[config.mk]
export PLATFORM = ihp-sg13g2
export DESIGN_NAME = button_command_gen
export DESIGN_NICKNAME = d
export VERILOG_FILES = /design/src/rtl/button_pkg.sv /design/src/rtl/btn_debounce.sv /design/src/rtl/button_command_gen.sv
export SDC_FILE = /design/constraint.sdc
export NUM_CORES = 1
export LEC_CHECK = 0
export BUFFER_PORTS_ARGS = -buffer_cell sg13g2_buf_2
export CORE_AREA = 18 18 154 157
export CTS_CLUSTER_SIZE = 4
export DETAILED_ROUTE_END_ITERATION = 6
export DIE_AREA = 0 0 172 175
export PLACE_DENSITY = 0.8
export SYNTH_ARGS = -nofsm -noshare
export SYNTH_HDL_FRONTEND = slang
export SYNTH_SLANG_ARGS = --single-unit
[constraint.sdc]
create_clock -name clk -period 2.29 [get_ports clk]
set_input_delay 0.1145 -clock clk [delete_from_list [all_inputs] [get_ports clk]]
set_output_delay 0.1145 -clock clk [all_outputs]
set_load 0.02 [all_outputs]
[src/rtl/button_pkg.sv]
// Shared types and constants for the button front end: test FSM states,
// input index map and the counter-width helper.
package button_pkg;

  typedef enum logic [2:0] {
    T_IDLE,
    T_PRESS_OUT,
    T_WAIT_REL_IN,
    T_TEST,
    T_PRESS_IN,
    T_WAIT_REL_OUT
  } test_state_t;

  localparam int SLEEP  = 0;
  localparam int AWAKE  = 1;
  localparam int FEED   = 2;
  localparam int PLAY   = 3;
  localparam int TEST   = 4;
  localparam int TILT   = 5;
  localparam int NUM_IN = 6;

  localparam int PULSE_MAX_DEF = 9;

  // Width for a counter that must hold values 0..n-1; never narrower than 1 bit.
  function automatic int cnt_w(input int n);
    return (n > 1) ? $clog2(n) : 1;
  endfunction

endpackage

[src/rtl/btn_debounce.sv]
// Two-flop synchronizer followed by a stable-count debouncer. The output
// level follows the synchronized input once it has differed for DEBOUNCE_CYCLES.
module btn_debounce
  import button_pkg::*;
#(
  parameter int   DEBOUNCE_CYCLES = 250000,
  parameter logic RST_VAL         = 1'b1
) (
  input  logic clk,
  input  logic rst,
  input  logic i_raw,
  output logic o_level
);

  localparam int            CW      = cnt_w(DEBOUNCE_CYCLES);
  localparam logic [CW-1:0] CNT_MAX = CW'(DEBOUNCE_CYCLES - 1);

  logic          r_meta;
  logic          r_sync;
  logic          r_level;
  logic [CW-1:0] r_cnt;

  always_ff @(posedge clk or posedge rst) begin
    if (rst) begin
      r_meta  <= RST_VAL;
      r_sync  <= RST_VAL;
      r_level <= RST_VAL;
      r_cnt   <= '0;
    end else begin
      r_meta <= i_raw;
      r_sync <= r_meta;
      // Any agreement with the current level restarts the stability window.
      if (r_sync == r_level) begin
        r_cnt <= '0;
      end else if (r_cnt == CNT_MAX) begin
        r_level <= r_sync;
        r_cnt   <= '0;
      end else begin
        r_cnt <= r_cnt + CW'(1);
      end
    end
  end

  assign o_level = r_level;

endmodule

[src/rtl/button_command_gen.sv]
// Button/tilt conditioning and command pulse generation for the pet FSM.
// Test-mode protocol is built only when BUTTON_TEST_MODE_EN is defined.
module button_command_gen
  import button_pkg::*;
#(
  parameter int DEBOUNCE_CYCLES   = 250000,
  parameter int LONG_PRESS_CYCLES = 250000000,
  parameter int PULSE_MAX         = PULSE_MAX_DEF
) (
  input  logic       clk,
  input  logic       rst,
  input  logic       btn_sleep_n,
  input  logic       btn_awake_n,
  input  logic       btn_feed_n,
  input  logic       btn_play_n,
  input  logic       btn_test_n,
  input  logic       tilt_raw,
  output logic       boton_sleep,
  output logic       boton_awake,
  output logic       boton_feed,
  output logic       boton_play,
  output logic       giro,
  output logic       boton_test,
  output logic [3:0] bpulse_test
);

  logic [NUM_IN-1:0] w_raw;
  logic [NUM_IN-1:0] w_deb;
  logic [3:0]        w_press;
  logic [3:0]        r_prev;
  logic [3:0]        r_pulse;
  logic              w_sup;

  assign w_raw = {tilt_raw, btn_test_n, btn_play_n, btn_feed_n, btn_awake_n, btn_sleep_n};

  for (genvar g = 0; g < NUM_IN; g++) begin : g_deb
    btn_debounce #(
      .DEBOUNCE_CYCLES(DEBOUNCE_CYCLES),
      .RST_VAL        ((g == TILT) ? 1'b0 : 1'b1)
    ) u_deb (
      .clk    (clk),
      .rst    (rst),
      .i_raw  (w_raw[g]),
      .o_level(w_deb[g])
    );
  end

  assign w_press = ~w_deb[PLAY:SLEEP];

  always_ff @(posedge clk or posedge rst) begin
    if (rst) begin
      r_prev  <= '0;
      r_pulse <= '0;
    end else begin
      r_prev  <= w_press;
      r_pulse <= w_press & ~r_prev & {4{~w_sup}};
    end
  end

  assign boton_sleep = r_pulse[SLEEP];
  assign boton_awake = r_pulse[AWAKE];
  assign boton_feed  = r_pulse[FEED];
  assign boton_play  = r_pulse[PLAY];
  assign giro        = w_deb[TILT];

`ifdef BUTTON_TEST_MODE_EN
  localparam int            HW     = cnt_w(LONG_PRESS_CYCLES);
  localparam logic [HW-1:0] HC_MAX = HW'(LONG_PRESS_CYCLES - 1);
  localparam logic [3:0]    PMAX   = 4'(PULSE_MAX);

  test_state_t   r_state, w_state_nx;
  logic [HW-1:0] r_hc, w_hc_nx;
  logic          r_test, w_test_nx;
  logic [3:0]    r_bp, w_bp_nx;
  logic          w_tp;

  assign w_tp = ~w_deb[TEST];

  always_ff @(posedge clk or posedge rst) begin
    if (rst) begin
      r_state <= T_IDLE;
      r_hc    <= '0;
      r_test  <= 1'b0;
      r_bp    <= '0;
    end else begin
      r_state <= w_state_nx;
      r_hc    <= w_hc_nx;
      r_test  <= w_test_nx;
      r_bp    <= w_bp_nx;
    end
  end

  always_comb begin
    w_state_nx = r_state;
    w_hc_nx    = r_hc;
    w_test_nx  = r_test;
    w_bp_nx    = r_bp;
    case (r_state)
      T_IDLE: if (w_tp) begin
        w_hc_nx    = '0;
        w_state_nx = T_PRESS_OUT;
      end
      T_PRESS_OUT: begin
        if (!w_tp) begin
          w_state_nx = T_IDLE;
        end else if (r_hc == HC_MAX) begin
          w_test_nx  = 1'b1;
          w_bp_nx    = '0;
          w_state_nx = T_WAIT_REL_IN;
        end else begin
          w_hc_nx = r_hc + HW'(1);
        end
      end
      T_WAIT_REL_IN: if (!w_tp) w_state_nx = T_TEST;
      T_TEST: if (w_tp) begin
        w_hc_nx    = '0;
        w_state_nx = T_PRESS_IN;
      end
      T_PRESS_IN: begin
        // A release before the threshold is a scenario-select press.
        if (!w_tp) begin
          w_bp_nx    = (r_bp == PMAX) ? 4'd1 : r_bp + 4'd1;
          w_state_nx = T_TEST;
        end else if (r_hc == HC_MAX) begin
          w_test_nx  = 1'b0;
          w_state_nx = T_WAIT_REL_OUT;
        end else begin
          w_hc_nx = r_hc + HW'(1);
        end
      end
      T_WAIT_REL_OUT: if (!w_tp) w_state_nx = T_IDLE;
      default: w_state_nx = T_IDLE;
    endcase
  end

  assign w_sup       = r_test;
  assign boton_test  = r_test;
  assign bpulse_test = r_bp;
`else
  logic w_unused_cfg;

  // Test path is not built; the test cell output and its knobs are deliberately dropped.
  assign w_unused_cfg = &{1'b0, w_deb[TEST], (LONG_PRESS_CYCLES > 0), (PULSE_MAX > 0)};
  assign w_sup        = 1'b0;
  assign boton_test   = 1'b0;
  assign bpulse_test  = 4'd0;
`endif

endmodule

[ihp-sg13g2_excerpts/config.mk]
# Some lines of ihp-sg13g2/config.mk
# A value set with ?= is a default, which the design's own settings replace.
export DONT_USE_CELLS += \
sg13g2_lgcp_1 \
sg13g2_sighold \
sg13g2_slgcp_1 \
sg13g2_dfrbp_2
export CORE_MARGIN ?= 17.5
export PLACE_DENSITY ?= 0.65
export MIN_ROUTING_LAYER    ?= Metal2
export MAX_ROUTING_LAYER    ?= Metal5
[ihp-sg13g2_excerpts/tech.lef]
# Some lines of ihp-sg13g2/lef/sg13g2_tech.lef
LAYER Metal1
  TYPE ROUTING ;
  DIRECTION HORIZONTAL ;
  PITCH 0.42 ;
  WIDTH 0.16 ;
END Metal1
LAYER Metal2
  TYPE ROUTING ;
  DIRECTION VERTICAL ;
  PITCH 0.48 ;
  WIDTH 0.20 ;
END Metal2
LAYER Metal3
  TYPE ROUTING ;
  DIRECTION HORIZONTAL ;
  PITCH 0.42 ;
  WIDTH 0.20 ;
END Metal3
LAYER Metal4
  TYPE ROUTING ;
  DIRECTION VERTICAL ;
  PITCH 0.48 ;
  WIDTH 0.20 ;
END Metal4
LAYER Metal5
  TYPE ROUTING ;
  DIRECTION HORIZONTAL ;
  PITCH 0.42 ;
  WIDTH 0.20 ;
END Metal5
# Some lines of ihp-sg13g2/lef/sg13g2_stdcell.lef
SITE CoreSite
  CLASS CORE ;
  SIZE 0.48 BY 3.78 ;
END CoreSite
[ihp-sg13g2_excerpts/setRC.tcl]
# Some lines of ihp-sg13g2/setRC.tcl
# Resistance in kohm and capacitance in pF, per um of wire. Final timing uses extracted values instead.
set_layer_rc -layer Metal2 -resistance 2.53519E-03 -capacitance 1.69121E-04
set_layer_rc -layer Metal3 -resistance 1.54329E-03 -capacitance 1.82832E-04
set_layer_rc -layer Metal4 -resistance 6.31424E-04 -capacitance 1.66454E-04
set_layer_rc -layer Metal5 -resistance 6.84051E-04 -capacitance 8.57431E-05
set_wire_rc -signal -resistance 2.07259E-03 -capacitance 1.73072E-04
set_wire_rc -clock -resistance 2.48603E-03 -capacitance 1.44812E-04
[ihp-sg13g2_excerpts/cells.lib]
/* An excerpt, not the whole library; the values are those that the flow read. It holds, for a
   selection of cell families, the type with the most instances after synthesis. Some cells of the
   worst setup path after synthesis are included. Some of that path's arcs have their delay table,
   with only the index points near the path's slews and loads. Of an arc's conditions, only those
   that set its delay on the path are kept. Everything else is left out. */
/* ihp-sg13g2/lib/sg13g2_stdcell_typ_1p20V_25C.lib */
library (sg13g2_stdcell_typ_1p20V_25C) {
  delay_model : table_lookup;
  capacitive_load_unit (1,pf);
  leakage_power_unit : "1pW";
  time_unit : "1ns";
  voltage_unit : "1V";
  nom_temperature : 25;
  nom_voltage : 1.2;
  operating_conditions (sg13g2_stdcell_typ_1p20V_25C) {
    process : 1;
    temperature : 25;
    voltage : 1.2;
  }
  lu_table_template (TIMING_DELAY_7x7ds1) {
    variable_1 : input_net_transition;
    variable_2 : total_output_net_capacitance;
  }
  cell (sg13g2_buf_8) {
    area : 23.5872;
    pin (X) {
      direction : "output";
      function : "A";
      timing () {
        related_pin : "A";
        timing_sense : positive_unate;
        timing_type : combinational;
        cell_rise (TIMING_DELAY_7x7ds1) {
          index_1 ("0.0186, 0.0966");
          index_2 ("0.001, 0.1872");
          values ( \
            "0.0558704, 0.128711", \
            "0.0936785, 0.167695" \
          );
        }
      }
    }
    pin (A) {
      direction : "input";
      capacitance : 0.00856578;
      rise_capacitance : 0.00870885;
      fall_capacitance : 0.00842272;
    }
  }
  cell (sg13g2_dfrbpq_1) {
    area : 48.9888;
    cell_leakage_power : 510.516;
    pin (Q) {
      direction : "output";
      function : "IQ";
      timing () {
        related_pin : "CLK";
        timing_sense : non_unate;
        timing_type : rising_edge;
        cell_rise (TIMING_DELAY_7x7ds1) {
          index_1 ("0.0186, 0.0966, 0.174");
          index_2 ("0.001, 0.0234");
          values ( \
            "0.156312, 0.221556", \
            "0.193883, 0.259702", \
            "0.219552, 0.28525" \
          );
        }
      }
    }
    pin (CLK) {
      direction : "input";
      capacitance : 0.00276968;
      rise_capacitance : 0.00296935;
      fall_capacitance : 0.00253673;
    }
    pin (D) {
      direction : "input";
      capacitance : 0.00141962;
      rise_capacitance : 0.00140953;
      fall_capacitance : 0.00142972;
    }
    pin (RESET_B) {
      direction : "input";
      capacitance : 0.00508666;
      rise_capacitance : 0.00509659;
      fall_capacitance : 0.00507838;
    }
    ff (IQ,IQN) {
      clear : "RESET_B'";
      clocked_on : "CLK";
      next_state : "D";
    }
  }
  cell (sg13g2_mux2_2) {
    area : 19.9584;
    pin (X) {
      direction : "output";
      function : "(!S*A0)+(S*A1)";
      timing () {
        related_pin : "S";
        timing_sense : negative_unate;
        timing_type : combinational;
        when : "(A0 * !A1)";
        cell_fall (TIMING_DELAY_7x7ds1) {
          index_1 ("0.0966, 0.174, 0.3294");
          index_2 ("0.001, 0.0468, 0.078");
          values ( \
            "0.193317, 0.272163, 0.310003", \
            "0.214624, 0.293276, 0.331283", \
            "0.245266, 0.323874, 0.36169" \
          );
        }
      }
    }
    pin (A0) {
      direction : "input";
      capacitance : 0.00277208;
      rise_capacitance : 0.00281155;
      fall_capacitance : 0.0027326;
    }
    pin (A1) {
      direction : "input";
      capacitance : 0.00287527;
      rise_capacitance : 0.00291488;
      fall_capacitance : 0.00283566;
    }
    pin (S) {
      direction : "input";
      capacitance : 0.00504218;
      rise_capacitance : 0.0050886;
      fall_capacitance : 0.00499575;
    }
  }
  cell (sg13g2_nand3_1) {
    area : 9.072;
    cell_leakage_power : 87.1848;
    pin (Y) {
      direction : "output";
      function : "!(A*B*C)";
    }
    pin (A) {
      direction : "input";
      capacitance : 0.00287977;
      rise_capacitance : 0.00291574;
      fall_capacitance : 0.0028438;
    }
    pin (B) {
      direction : "input";
      capacitance : 0.00300949;
      rise_capacitance : 0.00311491;
      fall_capacitance : 0.00290407;
    }
    pin (C) {
      direction : "input";
      capacitance : 0.00297917;
      rise_capacitance : 0.00310025;
      fall_capacitance : 0.00285809;
    }
  }
  cell (sg13g2_nand4_1) {
    area : 10.8864;
    pin (Y) {
      direction : "output";
      function : "!(A*B*C*D)";
      timing () {
        related_pin : "A";
        timing_sense : negative_unate;
        timing_type : combinational;
        cell_fall (TIMING_DELAY_7x7ds1) {
          index_1 ("0.0186, 0.0966");
          index_2 ("0.001, 0.0234");
          values ( \
            "0.0571422, 0.23621", \
            "0.0832838, 0.269501" \
          );
        }
      }
    }
    pin (A) {
      direction : "input";
      capacitance : 0.00287103;
      rise_capacitance : 0.00290247;
      fall_capacitance : 0.00283958;
    }
    pin (B) {
      direction : "input";
      capacitance : 0.00301034;
      rise_capacitance : 0.00310698;
      fall_capacitance : 0.00291369;
    }
    pin (C) {
      direction : "input";
      capacitance : 0.00302907;
      rise_capacitance : 0.00313842;
      fall_capacitance : 0.00291972;
    }
    pin (D) {
      direction : "input";
      capacitance : 0.00299934;
      rise_capacitance : 0.00312127;
      fall_capacitance : 0.00287742;
    }
  }
  cell (sg13g2_nor2_1) {
    area : 7.2576;
    cell_leakage_power : 82.9235;
    pin (Y) {
      direction : "output";
      function : "!(A+B)";
    }
    pin (A) {
      direction : "input";
      capacitance : 0.00304068;
      rise_capacitance : 0.00301218;
      fall_capacitance : 0.00306918;
    }
    pin (B) {
      direction : "input";
      capacitance : 0.00291906;
      rise_capacitance : 0.00299277;
      fall_capacitance : 0.00284534;
    }
  }
  cell (sg13g2_nor4_1) {
    area : 10.8864;
    pin (Y) {
      direction : "output";
      function : "!(A+B+C+D)";
      timing () {
        related_pin : "C";
        timing_sense : negative_unate;
        timing_type : combinational;
        cell_rise (TIMING_DELAY_7x7ds1) {
          index_1 ("0.0186, 0.0966, 0.174");
          index_2 ("0.001, 0.0234");
          values ( \
            "0.0976314, 0.364548", \
            "0.121566, 0.390387", \
            "0.138547, 0.414868" \
          );
        }
      }
    }
    pin (A) {
      direction : "input";
      capacitance : 0.00298675;
      rise_capacitance : 0.0029524;
      fall_capacitance : 0.00302109;
    }
    pin (B) {
      direction : "input";
      capacitance : 0.003003;
      rise_capacitance : 0.00299387;
      fall_capacitance : 0.00301212;
    }
    pin (C) {
      direction : "input";
      capacitance : 0.00297233;
      rise_capacitance : 0.00298617;
      fall_capacitance : 0.00295848;
    }
    pin (D) {
      direction : "input";
      capacitance : 0.00283259;
      rise_capacitance : 0.00292446;
      fall_capacitance : 0.00274073;
    }
  }
  cell (sg13g2_nor4_2) {
    area : 21.7728;
    pin (Y) {
      direction : "output";
      function : "!(A+B+C+D)";
      timing () {
        related_pin : "B";
        timing_sense : negative_unate;
        timing_type : combinational;
        cell_rise (TIMING_DELAY_7x7ds1) {
          index_1 ("0.174, 0.3294");
          index_2 ("0.001, 0.0468");
          values ( \
            "0.148284, 0.429142", \
            "0.171035, 0.469407" \
          );
        }
      }
    }
    pin (A) {
      direction : "input";
      capacitance : 0.00575888;
      rise_capacitance : 0.00569235;
      fall_capacitance : 0.0058254;
    }
    pin (B) {
      direction : "input";
      capacitance : 0.00571716;
      rise_capacitance : 0.00569981;
      fall_capacitance : 0.0057345;
    }
    pin (C) {
      direction : "input";
      capacitance : 0.00567206;
      rise_capacitance : 0.00570015;
      fall_capacitance : 0.00564397;
    }
    pin (D) {
      direction : "input";
      capacitance : 0.00553397;
      rise_capacitance : 0.00571868;
      fall_capacitance : 0.00534926;
    }
  }
  cell (sg13g2_xnor2_1) {
    area : 14.5152;
    cell_leakage_power : 194.767;
    pin (Y) {
      direction : "output";
      function : "!(A^B)";
    }
    pin (A) {
      direction : "input";
      capacitance : 0.00562179;
      rise_capacitance : 0.00565498;
      fall_capacitance : 0.0055886;
    }
    pin (B) {
      direction : "input";
      capacitance : 0.00508831;
      rise_capacitance : 0.00510961;
      fall_capacitance : 0.00506701;
    }
  }
}
# Use of the excerpt's cells after synthesis
# synth_cell_usage
cell_type	n	area_um2
dfrbpq_1	113	5535.7
nor2_1	83	602.4
xnor2_1	52	754.8
nand3_1	31	281.2
nand4_1	25	272.2
nor4_1	25	272.2
nor4_2	4	87.1
buf_8	2	47.2
mux2_2	1	20.0
other types (23)	209	2066.6
all cells	545	9939.3

# Slew, load and delay along the worst setup path after synthesis
# OpenSTA, ideal clock, no wires.
# synth_path_start
path_kind	register -> register
launch_clock_arrival_ns	0.0000
# synth_path_arcs
cell_type	arc	edge_in_out	input_slew_ns	fanout	load_pF	arc_delay_ns
dfrbpq_1	CLK->Q	rise->rise	0.0000	1	0.0087	0.1698
buf_8	A->X	rise->rise	0.0467	6	0.0208	0.0773
nand4_1	A->Y	rise->fall	0.0252	5	0.0202	0.2130
nor4_2	B->Y	fall->rise	0.2514	4	0.0158	0.2530
mux2_2	S->X	rise->fall	0.2057	1	0.0030	0.2242
nor4_1	C->Y	fall->rise	0.0369	1	0.0014	0.1082
# synth_capture
arrival_time_ns	1.0454
required_time_ns	2.1516
setup_slack_ns	1.1062

==> results.sh <==
export IMPL_status="complete, but fails checks"
export IMPL_violations="max-fanout violations"
export IMPL_vdd_ir_drop_max_mv=3.85
export IMPL_antenna_found_initial=0
export IMPL_hp_class="in2async"
export IMPL_fmaxAchievable_ghz=0.678
export IMPL_clock_latency_ns=0.43
export IMPL_viasPerCell=6.31
export IMPL_grt_remaining_overflow=0
export IMPL_place_gp_congestion=0.470
export IMPL_dieArea_um2=30100
export IMPL_synth_seq_cells=113
export IMPL_wl_metal3_um=5460
export IMPL_area_growth_pct=9.66
export IMPL_powerDensity_nw_per_um2=408
export IMPL_ant_nets=0
export IMPL_wire_per_inst_um=22.2
export IMPL_hold_violations=0
export IMPL_die_x_um=172
export IMPL_synth_most_common_cell="dfrbpq_1"
export IMPL_worstPathRequired_ns=2.60
export IMPL_well_tap_count=0
export IMPL_grt_start_max_net_pins=17
export IMPL_grt_total_usage=0.0645
export IMPL_syn_area_um2=9940
export IMPL_clkTransAtPathRegs_ns=0.03
export IMPL_die_y_um=175
export IMPL_leakagePower_uw=0.525
export IMPL_crit_fanout=7
export IMPL_slew_headroom=0.819
export IMPL_startpoint_type="flip-flop"
export IMPL_cts_root_buf="buf_4"
export IMPL_core_area_um2=18400
export IMPL_worst_pin_slew_ns=0.454
export IMPL_clockBufferDepth=3
export IMPL_dp_final_hpwl_um=9260
export IMPL_drv_cap=0
export IMPL_vias=3872
export IMPL_drv_fanout=1
export IMPL_synth_top_area_frac=0.557
export IMPL_cts_setup_buffers=0
export IMPL_synth_ff_type="dfrbpq_1"
export IMPL_grt_pass1_vias=3894
export IMPL_netlist_top_cell_by_area="dfrbpq_1"
export IMPL_cts_tree="built"
export IMPL_min_period_ns=1.47
export IMPL_nets=609
export IMPL_tns_ns=0
export IMPL_first_iter_violations=191
export IMPL_h_tree_depth=5
export IMPL_io_buffers=11
export IMPL_wl_um=13600
export IMPL_layout_drive_gt1_share=0.111
export IMPL_rsz0062_at_grt="false"
export IMPL_start_util=0.540
export IMPL_syn_inst=545
export IMPL_cts_made_buffers=49
export IMPL_yosysUniqueCellTypes=32
export IMPL_drtPass1Iterations=4
export IMPL_num_io_pins=18
export IMPL_antenna_cells=0
export IMPL_grt_pass1_wl_um=23200
export IMPL_yosysSeqAreaShare=0.557
export IMPL_netlist_top_cells_count="dfrbpq_1 (113), nor2_1 (83), xnor2_1 (52)"
export IMPL_crit_path_end_kind="flip-flop"
export IMPL_setup_viol=0
export IMPL_slew_viol_final=0
export IMPL_cp_arrival_ns=1.78
export IMPL_synth_area_top_cells="dfrbpq_1 (56%), xnor2_1 (7.6%), nor2_1 (6.1%)"
export IMPL_yosys_warnings=1
export IMPL_critPathKind="reg2reg"
export IMPL_dp_cells=545
export IMPL_metal2Wirelength_um=7850
export IMPL_drc=0
export IMPL_period_share=0.644
export IMPL_fin_skew_ns=0.00780
export IMPL_wl_metal4_um=331
export IMPL_avgSynthCellArea_um2=18.2
export IMPL_rows=36
export IMPL_cts_sinks=113
export IMPL_fin_cells=614
==> critical path, stage by stage, from the launching register on <==
cell and delay [ns]:
dfrbpq_1 0.24, nand4_1 0.40, nor4_2 0.48, mux2_1 0.24
==> state kept, by name (all words and copies together) (netlist names) <==
register and flops:
g_deb.u_deb.r_cnt 90, g_deb.u_deb.o_level 5, g_deb.u_deb.r_meta 5, g_deb.u_deb.r_sync 5, r_prev 4, r_pulse 4
==> logic make-up (layout without fill, tap and decap cells) <==
group / Yosys count / count (layout) / share of synthesized area
xor+xnor: 75 / 75 / 0.110
simple gates: 257 / 257 / 0.242
compound gates: 25 / 25 / 0.0235
buf+inv: 66 / 131 / 0.0528
flops: 113 / 113 / 0.557
mux: 8 / 8 / 0.0148
other cells: 1 / 5 / 0.000730
==> report_power, final <==
group / total [uW] / switching, uW / internal [uW]
clock: 1650 / 597 / 1050
sequential: 2710 / 18.8 / 2690
combinational: 81.6 / 53.8 / 27.8
==> routing by layer <==
metal | global-route usage | part of all wire | up-vias
Metal2 | 0.174 | 0.58 | 1733
Metal3 | 0.0919 | 0.40 | 83
Metal4 | 0 | 0.024 | 0
Metal1 | - | - | 2056
Metal5 | 0 | 0 | -
==> cells in the final DEF, fill, tap and decap left out, types with 16 or more instances in the layout <==
cell type / netlist / layout
buf_4: 3 / 33
xnor2_1: 52 / 52
dfrbpq_1: 113 / 113
nor4_1: 25 / 25
nor3_1: 22 / 22
nand4_1: 25 / 25
nor2_1: 83 / 83
buf_1: 26 / 30
buf_8: 2 / 16
nand2_1: 23 / 23
inv_1: 20 / 35
nand3_1: 31 / 31
xor2_1: 23 / 23
==> timing repair <==
| action | CTS | global route |
|---|---|---|
| hold endpoints to repair | 5 | 0 |
| gates resized for setup | 0 | 0 |
| hold buffers | 5 | 0 |
==> worst paths after layout <==
kind                                         start                  endpoint  slack (ns)  depth (start not counted)
max                        g_deb[0].u_deb.r_cnt[0]    g_deb[0].u_deb.o_level        0.82                          3
min                                            rst  g_deb[0].u_deb.r_cnt[17]        0.03                          2
max reg2reg                g_deb[0].u_deb.r_cnt[0]    g_deb[0].u_deb.o_level        0.82                          3
min reg2reg                  g_deb[5].u_deb.r_meta     g_deb[5].u_deb.r_sync        0.19                          0
max in group asynchronous                      rst  g_deb[3].u_deb.r_cnt[17]        1.54                          5
min in group clk                       btn_awake_n     g_deb[1].u_deb.r_meta        0.16                          3
==> metrics by stage <==
stage | util | hold slack [ns] | instance area (um^2) | worst slack [ns] | power, uW
floorplan | - | 0.147 | 9970 | 0.0290 | 2810
detailed placement | 0.536 | 0.185 | 9880 | 0.851 | 2820
CTS | 0.592 | 0.0366 | 10900 | 0.818 | 4470
global route | 0.592 | 0.0288 | 10900 | 0.727 | 4580
global placement | 0.536 | 0.185 | 9880 | 0.970 | 2810
finish | 0.592 | 0.0335 | 10900 | 0.816 | 4450
==> area by class of cell <==
| cell class | instances | area, um^2 |
|---|---|---|
| multi-input combinational | 365 | 3870 |
| sequential | 113 | 5540 |
| tie | 5 | 36.3 |
| inverter | 20 | 109 |
| clock buffer | 49 | 856 |
| clock inverter | 15 | 81.6 |
| timing repair buffer | 47 | 408 |
| fill | 941 | 7520 |
(Power assumes the default switching activity.)
